**src/rtl/t5_dmem_if.sv**
```systemverilog
// rtl/t5_dmem_if.sv - Wishbone-classic data bus between the memory stage and the data port
interface t5_dmem_if #(
    parameter int XLEN = 32
);
    logic [XLEN-1:0] adr;
    logic [XLEN-1:0] dto;
    logic [3:0]      sel;
    logic            stb;
    logic            wre;
    logic [XLEN-1:0] dti;
    logic            ack;

    modport master (
        output adr, dto, sel, stb, wre,
        input  dti, ack
    );

    modport slave (
        input  adr, dto, sel, stb, wre,
        output dti, ack
    );
endinterface

```
**src/rtl/t5_dmem.sv**
```systemverilog
// rtl/t5_dmem.sv - memory-stage load/store unit with Wishbone data master and bus watchdog
module t5_dmem #(
    parameter int         XLEN = 32,
    parameter logic [7:0] TMO  = 8'd255
) (
    input  logic            sclk,
    input  logic            srst,
    input  logic            sena,
    input  logic [6:2]      dopc,
    input  logic [14:12]    dfn3,
    input  logic [XLEN-1:0] dea,
    input  logic [XLEN-1:0] drs2,
    t5_dmem_if.master       dwb,
    output logic [3:0]      xsel,
    output logic [2:0]      xfn3,
    output logic            xstb,
    output logic            xwre,
    output logic [XLEN-1:0] xdti,
    output logic            xmis,
    output logic            xerr,
    output logic            dstall
);

    typedef enum logic [1:0] {IDLE, BUSY, HOLD} state_t;

    state_t          state;
    logic [7:0]      wdog;
    logic [7:0]      wdog_nxt;
    logic [XLEN-1:0] held;
    logic [XLEN-1:0] adr_q;
    logic [XLEN-1:0] dto_q;
    logic [3:0]      sel_q;
    logic            stb_q;
    logic            wre_q;

    logic            is_load;
    logic            is_store;
    logic            is_mem;
    logic            mis;
    logic [3:0]      lane_sel;
    logic [XLEN-1:0] st_data;

    assign is_load  = (dopc == 5'b00000);
    assign is_store = (dopc == 5'b01000);
    assign is_mem   = is_load | is_store;

    // funct3[13:12]: 00 byte, 01 half, anything wider is treated as a full word
    always_comb begin
        lane_sel = 4'hF;
        st_data  = drs2;
        mis      = 1'b0;
        case (dfn3[13:12])
            2'b00: begin
                if (is_mem) lane_sel = 4'b0001 << dea[1:0];
                st_data = {(XLEN/8){drs2[7:0]}};
            end
            2'b01: begin
                if (is_mem) lane_sel = dea[1] ? 4'hC : 4'h3;
                st_data = {(XLEN/16){drs2[15:0]}};
                mis     = is_mem & dea[0];
            end
            default: begin
                mis = is_mem & (dea[1:0] != 2'b00);
            end
        endcase
    end

    assign wdog_nxt = (wdog == TMO) ? wdog : wdog + 8'd1;

    always_ff @(posedge sclk) begin
        if (srst) begin
            state <= IDLE;
            wdog  <= 8'd0;
            held  <= '0;
            adr_q <= '0;
            dto_q <= '0;
            sel_q <= 4'h0;
            stb_q <= 1'b0;
            wre_q <= 1'b0;
            xsel  <= 4'hF;
            xfn3  <= 3'd0;
            xmis  <= 1'b0;
            xerr  <= 1'b0;
        end else if (sena) begin
            // a pipeline advance always retires whatever was in flight
            xsel  <= lane_sel;
            xfn3  <= dfn3;
            xmis  <= mis;
            xerr  <= 1'b0;
            adr_q <= {dea[XLEN-1:2], 2'b00};
            sel_q <= lane_sel;
            dto_q <= st_data;
            wre_q <= is_store;
            if (is_mem && !mis) begin
                state <= BUSY;
                stb_q <= 1'b1;
                wdog  <= 8'd0;
            end else begin
                state <= IDLE;
                stb_q <= 1'b0;
            end
        end else begin
            case (state)
                BUSY: begin
                    if (dwb.ack) begin
                        state <= HOLD;
                        held  <= dwb.dti;
                        stb_q <= 1'b0;
                    end else begin
                        wdog <= wdog_nxt;
                        if (wdog_nxt == TMO) begin
                            state <= HOLD;
                            held  <= '0;
                            xerr  <= 1'b1;
                            stb_q <= 1'b0;
                        end
                    end
                end
                default: ;
            endcase
        end
    end

    assign dwb.adr = adr_q;
    assign dwb.dto = dto_q;
    assign dwb.sel = sel_q;
    assign dwb.stb = stb_q;
    assign dwb.wre = wre_q;

    assign xstb   = (state != IDLE);
    assign xwre   = wre_q;
    assign xdti   = (state == HOLD) ? held : dwb.dti;
    // the single-cycle ack releases the stall so writeback captures on the ack edge
    assign dstall = (state == BUSY) && !dwb.ack && (wdog < TMO);

endmodule

```
**src/flat_wrapper.sv**
```systemverilog
// flat-port wrapper written by rule: the top's interface ports become plain ports
module t5_dmem_flat 
#(
    parameter int         XLEN = 32,
    parameter logic [7:0] TMO  = 8'd255
)
  (sclk, srst, sena, dopc, dfn3, dea, drs2, xsel, xfn3, xstb, xwre, xdti, xmis, xerr, dstall, dwb_adr, dwb_dto, dwb_sel, dwb_stb, dwb_wre, dwb_dti, dwb_ack);
  t5_dmem_if #(.XLEN(XLEN)) dwb_i ();
  input  logic sclk;
  input  logic srst;
  input  logic sena;
  input  logic [6:2] dopc;
  input  logic [14:12] dfn3;
  input  logic [XLEN-1:0] dea;
  input  logic [XLEN-1:0] drs2;
  output logic [3:0] xsel;
  output logic [2:0] xfn3;
  output logic xstb;
  output logic xwre;
  output logic [XLEN-1:0] xdti;
  output logic xmis;
  output logic xerr;
  output logic dstall;
  output wire logic [$bits(dwb_i.adr)-1:0] dwb_adr;
  output wire logic [$bits(dwb_i.dto)-1:0] dwb_dto;
  output wire logic [$bits(dwb_i.sel)-1:0] dwb_sel;
  output wire logic [$bits(dwb_i.stb)-1:0] dwb_stb;
  output wire logic [$bits(dwb_i.wre)-1:0] dwb_wre;
  input wire logic [$bits(dwb_i.dti)-1:0] dwb_dti;
  input wire logic [$bits(dwb_i.ack)-1:0] dwb_ack;
  assign dwb_adr = dwb_i.adr;
  assign dwb_dto = dwb_i.dto;
  assign dwb_sel = dwb_i.sel;
  assign dwb_stb = dwb_i.stb;
  assign dwb_wre = dwb_i.wre;
  assign dwb_i.dti = dwb_dti;
  assign dwb_i.ack = dwb_ack;
  t5_dmem #(.XLEN(XLEN), .TMO(TMO)) u_core (.sclk(sclk), .srst(srst), .sena(sena), .dopc(dopc), .dfn3(dfn3), .dea(dea), .drs2(drs2), .dwb(dwb_i), .xsel(xsel), .xfn3(xfn3), .xstb(xstb), .xwre(xwre), .xdti(xdti), .xmis(xmis), .xerr(xerr), .dstall(dstall));
endmodule
```
**config.mk**
```make
export PLATFORM = ihp-sg13g2
export DESIGN_NAME = t5_dmem_flat
export DESIGN_NICKNAME = d
export VERILOG_FILES = /design/src/rtl/t5_dmem_if.sv /design/src/rtl/t5_dmem.sv /design/src/flat_wrapper.sv
export SDC_FILE = /design/constraint.sdc
export NUM_CORES = 1
export LEC_CHECK = 0
export BUFFER_PORTS_ARGS = -buffer_cell sg13g2_buf_2
export CAP_MARGIN = 10
export CORE_UTILIZATION = 38
export DETAILED_ROUTE_END_ITERATION = 10
export PLACE_DENSITY = 0.66
export SYNTH_ARGS = -nofsm -noshare
export SYNTH_HDL_FRONTEND = slang
export SYNTH_SLANG_ARGS = --single-unit
```
**constraint.sdc**
```tcl
create_clock -name sclk -period 1 [get_ports sclk]
set_input_delay 0.2 -clock sclk [delete_from_list [all_inputs] [get_ports sclk]]
set_output_delay 0.2 -clock sclk [all_outputs]
set_load 0.05 [all_outputs]
```
==> results.py, run 1 <==
metrics = {
    "status": {
        "status": "complete, but fails checks",
        "violations": "fanout limit, setup timing",
    },
    "finish": {
        "final_layout_size_suffix_gt1_share_pct": 33.8,
        "final_util_pct": 61.5,
        "num-fill-cells": 1399,
        "mostFrequentLayoutCell": "buf_2",
        "antennaDiodeCount": 0,
        "final_cell_mix": "buf_2, nand2_1, tiehi, dfrbpq_1, buf_8",
        "layout.nets": 1213,
        "syn2layout_area_growth_pct": 59.5,
    },
    "detailed_routing": {
        "dr_wl_metal4_microns": 288,
        "wl_metal2_mm": 14.6,
        "drt_wl_total_mm": 27.5,
        "drt_iter0_drc": 184,
        "routedWlPerCell_microns": 24.7,
        "drc_errors": 0,
        "vias": 5696,
        "ant_nets": 0,
        "firstDrtPassIters": 4,
        "viasPerCell": 5.11,
        "metal3_length_mm": 12.6,
    },
    "worst_hold_path": {
        "min_path_type": "in2reg",
    },
    "critical_path": {
        "crit_path_max_incr_delay_ns": 0.20,
        "crit_type": "reg2out",
        "crit_path_top_delay_cell": "mux2_2",
        "cp_top_family": "buffers and inverters",
        "worstPathCellList": "nand2b_1 > buf_8 > buf_1 > mux2_2 > buf_8",
        "cp_max_fo": 8,
        "worstPathBufferInverterCount": 3,
        "worst_path_most_repeated_cell": "buf_8",
        "start_kind": "flop",
        "crit_path_end_kind": "primary output",
        "critPathArrivalTime_ns": 1.12,
        "required_ns": 0.80,
    },
    "clocking": {
        "cts_tree": "built",
        "path_clk_slew_ns": 0.02,
        "numClockSinks": 118,
        "clockBufferDepth": 3,
        "numCtsBuffers": 49,
        "h-tree-depth": 5,
        "clock-root-buffer": "buf_8",
        "clock_latency_ns": 0.36,
    },
    "synth": {
        "synth_area_per_cell_sq_um": 17.0,
        "ys_ff_latch": 118,
        "synthesis.area_sq_um": 10700,
        "yosysWarnings": 1,
        "yosysUniqueCellTypes": 30,
        "syn_inst": 631,
        "yosysSeqAreaShare_pct": 53.8,
    },
    "sta": {
        "maxSlewHeadroom_pct": 91.9,
        "rsz0062_at_grt": "true",
        "fin_crit_ns": 1.32,
        "worst_pin_slew_ns": 0.204,
        "fmax_ghz": 0.759,
        "setup_violations": 71,
        "period_share_pct": 132,
        "final_max_slew_viol_count": 0,
        "drv_fanout": 1,
        "setup_ws_ns": -0.317,
        "skew_ns": 0.00337,
        "hold_viol_final": 0,
    },
    "die": {
        "rows": 44,
        "die-area_sq_um": 41300,
        "start_util_pct": 38.6,
        "io_pins": 222,
        "fp.dieH_microns": 203,
        "taps": 0,
        "coreArea_sq_um": 27900,
        "die_w_microns": 203,
    },
    "global_route": {
        "first_global_vias": 5970,
        "grt_pass1_wl_mm": 41.3,
        "gr-total-overflow": 0,
        "grt_max_degree": 17,
        "grt_use_total_pct": 8.81,
        "antenna_found_initial": 0,
    },
    "placement": {
        "place.gp.congestion": 0.579,
        "place_ws_ns": -0.153,
        "dpl.hpwl_mm": 20.9,
        "io_buffers": 219,
    },
    "pwr": {
        "cellLeakagePower_nw": 829,
        "vdd_ir_drop_max_uv": 10100,
        "power_density_nw_per_um2": 861,
    },
    "run": {
        "drv_cap": 0,
    },
}
cell usage after synthesis:
library cell  count  area, sq um
and2_1            4         36.3
tielo             1         7.26
mux2_1           64         1160
nor2b_1          11         99.8
buf_1            34          247
nor3_2            1         16.3
nand4_1           4         43.5
or2_1             2         18.1
nand2_2           1         10.9
nand3b_1          1         12.7
a21oi_1          93          844
nor3_1           20          181
nor4_1            3         32.7
tiehi             1         7.26
nand2_1         122          885
nand2b_1          5         45.4
and4_1            2         29.0
buf_8             4         94.3
nand3_1           2         18.1
and3_1            3         38.1
a21oi_2           1         14.5
o21ai_1          46          417
nand2b_2          1         14.5
nor4_2            2         43.5
inv_1             9         49.0
dfrbpq_1        118         5780
nor2_1           58          421
buf_2            14          127
a22oi_1           3         32.5
a221oi_1          1         14.5
per-stage QoR:
stage	hold slack (ns)	std cells	power [mW]	setup TNS [ns]	instance area, sq um
2_1_floorplan	0.280	749	7.44	0	11700
3_3_place_gp	0.281	1014	7.96	-3.35	14300
3_5_place_dp	0.285	1014	7.97	-4.00	14300
4_1_cts	0.0000454	1103	14.8	-12.72	16900
5_1_grt	0.000158	1114	15.2	-16.92	17100
6_report	0.0125	1114	14.8	-12.22	17100
layout make-up:
cell class	count	area [sq um]	share of cell area, %
repair buffers	357	4320	25.2
inverters	9	49.0	0.286
clock inverters	10	54.4	0.318
tie cells	120	871	5.08
clock buffers	50	1510	8.82
flip-flops and latches	118	5790	33.8
multi-input cells	450	4540	26.5
what timing repair did:
item                                   CTS  global route
setup endpoints to repair               67            77
hold buffers                            25             5
pin swaps                                4            10
setup buffers                            4             6
gates resized for setup                 83            17
endpoints found under the hold margin   25             5
gates cloned                             0             0
kinds of logic (layout without fill, tap and decap cells):
family | after synthesis | after routing | share of synthesized area (%)
compound gates | 144 | 144 | 12.3
buf+inv | 61 | 426 | 4.81
flops | 118 | 118 | 53.8
mux | 64 | 64 | 10.8
other cells | 2 | 120 | 0.135
simple gates | 242 | 242 | 18.1
worst reg2reg max path, delay by kind of cell (launching register included):
kind / cells / stage delay, ns
flops: 1 / 0.21
simple gates: 1 / 0.18
compound gates: 3 / 0.29
buf+inv: 3 / 0.32
layer usage:
layer	track usage (%)	up-vias	part of all wire, %
Metal4	0.151	0	1.0
Metal1	-	3072	-
Metal5	0	-	0
Metal2	21.1	2569	53
Metal3	14.7	55	46
registers in the layout, summed over array words and instances (netlist names):
signal          count
u_core.xerr         1
u_core.xmis         1
u_core.xfn3         3
u_core.dwb.sel      4
u_core.held        32
u_core.state        2
u_core.dwb.adr     30
u_core.dwb.wre      1
u_core.wdog         8
u_core.dwb.dto     32
u_core.xsel         4
worst paths after layout:
| check | start | endpoint | slack [ns] | cells past startpoint |
|---|---|---|---|---|
| worst max register to register | u_core.wdog[2]$_SDFFE_PP0P_ | u_core.held[21]$_SDFFE_PP0P_ | -0.12 | 7 |
| worst min register to register | u_core.xerr$_SDFFE_PP0P_ | u_core.xerr$_SDFFE_PP0P_ | 0.29 | 2 |
| worst min-delay path | dea[30] | u_core.dwb.adr[30]$_SDFFE_PP0P_ | 0.01 | 3 |
| worst max-delay path | u_core.state[0]$_SDFFE_PP0P_ | xdti[19] | -0.32 | 5 |
power breakdown:
group / internal, mW / switching, mW
logic: 0.651 / 0.851
clock network: 4.77 / 1.87
registers: 6.56 / 0.0537
Power figures use the tool's default switching activity.
==> run 2, diff against run 1 <==
--- a/config.mk
+++ b/config.mk
@@ -8,6 +8,7 @@
 export BUFFER_PORTS_ARGS = -buffer_cell sg13g2_buf_2
 export CAP_MARGIN = 10
 export CORE_UTILIZATION = 38
+export CTS_CLUSTER_SIZE = 5
 export DETAILED_ROUTE_END_ITERATION = 10
 export PLACE_DENSITY = 0.66
 export SYNTH_ARGS = -nofsm -noshare
==> constraint.sdc (replaced) <==
create_clock -name sclk -period 1 [get_ports sclk]
set_input_delay 0.25 -clock sclk [delete_from_list [all_inputs] [get_ports sclk]]
set_output_delay 0.25 -clock sclk [all_outputs]
set_load 0.05 [all_outputs]
==> run 2 against run 1 <==
Fmax is 4.1% lower. Register-to-register slack improved by 0.06 ns. Hold slack gained 0.049 ns. Largest power group unchanged. Combinational power barely moved. The flow still finishes with violations (fanout limit, setup timing). Critical path depth unchanged. Sequential power is essentially flat. Via count down 1.5%. Total power is 0.25% higher. Global-route usage hardly changed. Utilization up 1.2 points.
==> results.py, run 2 (synthesis results as in run 1) <==
metrics = {
    "status": {
        "violations": "fanout limit, setup timing",
        "status": "complete, but fails checks",
    },
    "sta": {
        "rsz0062_at_grt": "true",
        "hold_viol_final": 0,
        "fmax_ghz": 0.728,
        "fin_tns_setup_ns": -13.01,
        "worst_pin_slew_ns": 0.201,
        "fin_crit_ns": 1.37,
        "whs_ns": 0.0612,
        "skew_ns": 0.00575,
        "maxSlewHeadroom_pct": 92.0,
        "setup_violations": 68,
        "setup_ws_ns": -0.373,
        "drv_fanout": 1,
        "final_max_slew_viol_count": 0,
        "period_share_pct": 137,
    },
    "critical_path": {
        "start_kind": "flop",
        "crit_path_top_delay_cell": "dfrbpq_2",
        "crit_type": "reg2out",
        "crit_path_end_kind": "primary output",
        "cp_max_fo": 6,
        "cp_top_family": "buffers and inverters",
        "critPathArrivalTime_ns": 1.12,
        "crit_path_max_incr_delay_ns": 0.19,
        "worst_path_most_repeated_cell": "buf_8",
        "worstPathBufferInverterCount": 3,
        "worstPathCellList": "nand2b_1 > buf_8 > buf_2 > mux2_2 > buf_8",
        "required_ns": 0.75,
    },
    "finish": {
        "layout.nets": 1194,
        "syn2layout_area_growth_pct": 62.7,
        "mostFrequentLayoutCell": "buf_2",
        "multiInputGateArea_sq_um": 4630,
        "final_layout_size_suffix_gt1_share_pct": 37.4,
        "final_cell_mix": "buf_2, tiehi, buf_8, dfrbpq_1",
        "antennaDiodeCount": 0,
        "seqCellArea_sq_um": 5800,
        "num-fill-cells": 1396,
    },
    "global_route": {
        "grt_use_total_pct": 8.82,
        "grt_pass1_wl_mm": 41.6,
        "first_global_vias": 6086,
        "grt_max_degree": 17,
        "gr-total-overflow": 0,
        "antenna_found_initial": 0,
    },
    "placement": {
        "place.gp.congestion": 0.581,
        "io_buffers": 219,
        "dpl.hpwl_mm": 21.6,
    },
    "die": {
        "die-area_sq_um": 41300,
        "taps": 0,
        "coreArea_sq_um": 27900,
        "start_util_pct": 38.6,
        "io_pins": 222,
        "fp.dieH_microns": 203,
        "rows": 44,
        "die_w_microns": 203,
    },
    "pwr": {
        "vdd_ir_drop_max_uv": 10700,
        "seqPwrFrac_pct": 44.8,
        "cellLeakagePower_nw": 814,
        "switchingPower_mw": 2.80,
        "p_int_mw": 12.0,
        "comb_power_share_pct": 10.3,
        "clkPwrFrac_pct": 44.9,
        "power_density_nw_per_um2": 847,
        "swShare_pct": 18.9,
    },
    "detailed_routing": {
        "routedWlPerCell_microns": 25.2,
        "firstDrtPassIters": 4,
        "viasPerCell": 5.13,
        "vias": 5608,
        "drt_iter0_drc": 263,
        "drt_wl_total_mm": 27.6,
        "drc_errors": 0,
        "ant_nets": 0,
    },
    "clocking": {
        "hold_buffers": 0,
        "clockBufferDepth": 3,
        "h-tree-depth": 5,
        "clock-root-buffer": "buf_8",
        "path_clk_slew_ns": 0.03,
        "numClockSinks": 118,
        "clock_latency_ns": 0.37,
        "numCtsBuffers": 49,
        "cts_tree": "built",
    },
    "worst_hold_path": {
        "min_path_type": "in2reg",
    },
    "run": {
        "drv_cap": 0,
    },
}
==> run 2: changes by cell type in the layout (fill, tap and decap cells not counted), sizes merged <==
cell / before / now
dlygate4sd3: 30 / 0
buf: 377 / 387
==> run 2: worst paths after layout <==
path	from	end	slack, ns	depth (start not counted)
min	dea[20]	u_core.dwb.adr[20]$_SDFFE_PP0P_	0.06	3
max reg2reg	u_core.wdog[2]$_SDFFE_PP0P_	u_core.held[7]$_SDFFE_PP0P_	-0.06	7
max	u_core.state[0]$_SDFFE_PP0P_	xdti[1]	-0.37	5
min reg2reg	u_core.xerr$_SDFFE_PP0P_	u_core.xerr$_SDFFE_PP0P_	0.28	2
==> run 2: area by class of cell <==
class                   count  area share, %
inverters                   9          0.280
repair buffers            338           26.1
multi-input cells         450           26.5
flip-flops and latches    118           33.2
clock buffers              49           8.61
clock inverters            10          0.311
tie cells                 120           4.98
==> run 2: routing by layer <==
layer / routed length, microns / track usage (%) / vias to the layer above
Metal1: - / - / 3038
Metal2: 14400 / 21.0 / 2511
Metal3: 12900 / 14.9 / 59
Metal4: 275 / 0 / 0
Metal5: 0 / 0 / -
==> run 2: tightest hold or removal path, stage by stage <==
cell     delay (ns)
buf_2          0.06
nand2_1        0.03
a21oi_1        0.05
==> run 2: per-stage QoR <==
stage | std cells | worst slack, ns | utilization (%) | total power, mW | cell area, sq um
2_1_floorplan | 749 | -0.0490 | - | 7.44 | 11900
3_3_place_gp | 1022 | -0.158 | 52.4 | 7.99 | 14600
3_5_place_dp | 1022 | -0.156 | 52.4 | 8.00 | 14600
4_1_cts | 1088 | -0.397 | 60.5 | 14.8 | 16900
5_1_grt | 1094 | -0.435 | 62.7 | 15.3 | 17500
6_report | 1094 | -0.373 | 62.7 | 14.8 | 17500
==> run 2: repair_timing <==
item,in CTS,in global routing
setup buffers,8,7
gates resized for setup,93,73
pin swaps,8,57
endpoints found under the setup margin,69,116
==> run 2: power by group through the flow <==
stage                     Combinational, mW  Sequential, mW  Clock (mW)
after detailed placement               1.33            6.67           0
after global routing                   1.63            6.64        6.99
after global placement                 1.32            6.66           0
after CTS                              1.45            6.62        6.72
final                                  1.53            6.63        6.64
after floorplan                       0.529            6.91           0
==> run 3, diff against run 2 <==
--- a/config.mk
+++ b/config.mk
@@ -7,10 +7,9 @@
 export LEC_CHECK = 0
 export BUFFER_PORTS_ARGS = -buffer_cell sg13g2_buf_2
 export CAP_MARGIN = 10
-export CORE_UTILIZATION = 38
+export CORE_UTILIZATION = 30
 export CTS_CLUSTER_SIZE = 5
 export DETAILED_ROUTE_END_ITERATION = 10
-export PLACE_DENSITY = 0.66
 export SYNTH_ARGS = -nofsm -noshare
 export SYNTH_HDL_FRONTEND = slang
 export SYNTH_SLANG_ARGS = --single-unit
==> run 3 against run 2 <==
Utilization is 12 points lower. Die area is 22% higher. Register-to-register slack worse by 0.04 ns. Via count is 2.5% higher. Critical path type unchanged. The run still ends with fanout limit, setup timing unresolved.
==> results.py, run 3 (synthesis results as in run 1) <==
metrics = {
    "detailed_routing": {
        "drc_errors": 0,
        "drt_iter0_drc": 249,
        "drt_wl_total_mm": 29.0,
        "viasPerCell": 5.16,
        "routedWlPerCell_microns": 26.0,
        "firstDrtPassIters": 4,
        "ant_nets": 0,
        "vias": 5751,
    },
    "critical_path": {
        "crit_path_end_kind": "primary output",
        "critPathArrivalTime_ns": 1.11,
        "required_ns": 0.75,
        "cp_max_fo": 8,
        "crit_type": "reg2out",
        "start_kind": "flop",
    },
    "sta": {
        "worst_pin_slew_ns": 0.230,
        "period_share_pct": 136,
        "setup_ws_ns": -0.356,
        "setup_violations": 70,
        "rsz0062_at_grt": "true",
        "fmax_ghz": 0.737,
        "drv_fanout": 1,
        "skew_ns": 0.00509,
        "fin_crit_ns": 1.36,
        "final_max_slew_viol_count": 0,
        "maxSlewHeadroom_pct": 90.8,
        "hold_viol_final": 0,
    },
    "clocking": {
        "path_clk_slew_ns": 0.03,
        "numClockSinks": 118,
        "clock-root-buffer": "buf_8",
        "hold_buffers": 0,
        "clock_latency_ns": 0.37,
        "numCtsBuffers": 49,
        "clockBufferDepth": 3,
        "cts_tree": "built",
        "h-tree-depth": 5,
    },
    "finish": {
        "final_layout_size_suffix_gt1_share_pct": 39.6,
        "final_util_pct": 51.0,
        "final_cell_mix": "buf_2, tiehi, buf_8, dfrbpq_1, nand2_1",
        "antennaDiodeCount": 0,
        "mostFrequentLayoutCell": "buf_2",
        "layout.nets": 1215,
        "syn2layout_area_growth_pct": 65.9,
        "fin_cells": 1115,
        "num-fill-cells": 1960,
    },
    "run": {
        "drv_cap": 0,
    },
    "placement": {
        "place.gp.congestion": 0.596,
        "io_buffers": 219,
        "dpl.hpwl_mm": 22.6,
        "dp_cells": 1039,
    },
    "worst_hold_path": {
        "min_path_type": "in2reg",
    },
    "die": {
        "taps": 0,
        "io_pins": 222,
        "die-area_sq_um": 50300,
        "coreArea_sq_um": 34900,
        "die_w_microns": 224,
        "rows": 49,
        "fp.dieH_microns": 224,
        "start_util_pct": 30.7,
    },
    "pwr": {
        "p_total_mw": 14.9,
        "power_density_nw_per_um2": 835,
        "cellLeakagePower_nw": 1240,
        "vdd_ir_drop_max_uv": 15900,
    },
    "global_route": {
        "grt_pass1_wl_mm": 42.4,
        "grt_max_degree": 17,
        "first_global_vias": 5991,
        "grt_use_total_pct": 7.38,
        "antenna_found_initial": 0,
        "gr-total-overflow": 0,
    },
    "status": {
        "violations": "fanout limit, setup timing",
        "status": "complete, but fails checks",
    },
}
-- run 3: final timing paths --
| kind | cells past startpoint | startpoint | to | slack [ns] |
|---|---|---|---|---|
| worst max-delay path | 5 | u_core.state[0]$_SDFFE_PP0P_ | xdti[15] | -0.36 |
| worst min register to register | 2 | u_core.xerr$_SDFFE_PP0P_ | u_core.xerr$_SDFFE_PP0P_ | 0.28 |
| worst min-delay path | 3 | dea[23] | u_core.dwb.adr[23]$_SDFFE_PP0P_ | 0.06 |
| worst max register to register | 6 | u_core.wdog[3]$_SDFFE_PP0P_ | u_core.wdog[5]$_SDFFE_PP0P_ | -0.10 |
-- run 3: final cells by class --
class	instances	area, sq um	share of cell area [%]
clock buffer	49	1500	8.44
inverter	9	49.0	0.275
tie	120	871	4.89
timing repair buffer	359	4850	27.2
multi-input combinational	450	4700	26.4
sequential	118	5800	32.5
clock inverter	10	54.4	0.305
-- run 3: worst max-delay path: stages (launching register included) --
cell	delay [ns]
dfrbpq_2	0.18
nand2b_2	0.12
buf_8	0.11
buf_16	0.08
mux2_2	0.15
buf_8	0.10
-- run 3: what timing repair did --
item | in CTS | in global routing
endpoints found under the setup margin | 74 | 128
resized for setup | 85 | 106
pin swaps | 6 | 23
setup buffers | 4 | 16
-- run 3: metrics by stage --
stage | area [sq um] | TNS, ns | hold WS, ns | setup WS (ns)
after floorplan | 11900 | -2.34 | 0.280 | -0.0490
after global placement | 14800 | -8.49 | 0.276 | -0.212
after detailed placement | 14800 | -10.69 | 0.280 | -0.225
after CTS | 17000 | -15.48 | 0.0348 | -0.407
after global routing | 17800 | -17.35 | 0.0307 | -0.416
final | 17800 | -12.68 | 0.0556 | -0.356
-- run 3: per-layer routing --
metal,vias to the layer above,track usage (%),routed length (microns)
Metal2,2588,17.6,14900
Metal3,81,12.5,13500
Metal4,0,0,501
Metal5,-,0,0
Metal1,3082,-,-
-- run 3: power by group --
| group | switching (mW) | internal (mW) | total, mW |
|---|---|---|---|
| Sequential | 0.0633 | 6.56 | 6.63 |
| Clock | 1.92 | 4.76 | 6.68 |
| Combinational | 0.868 | 0.692 | 1.56 |
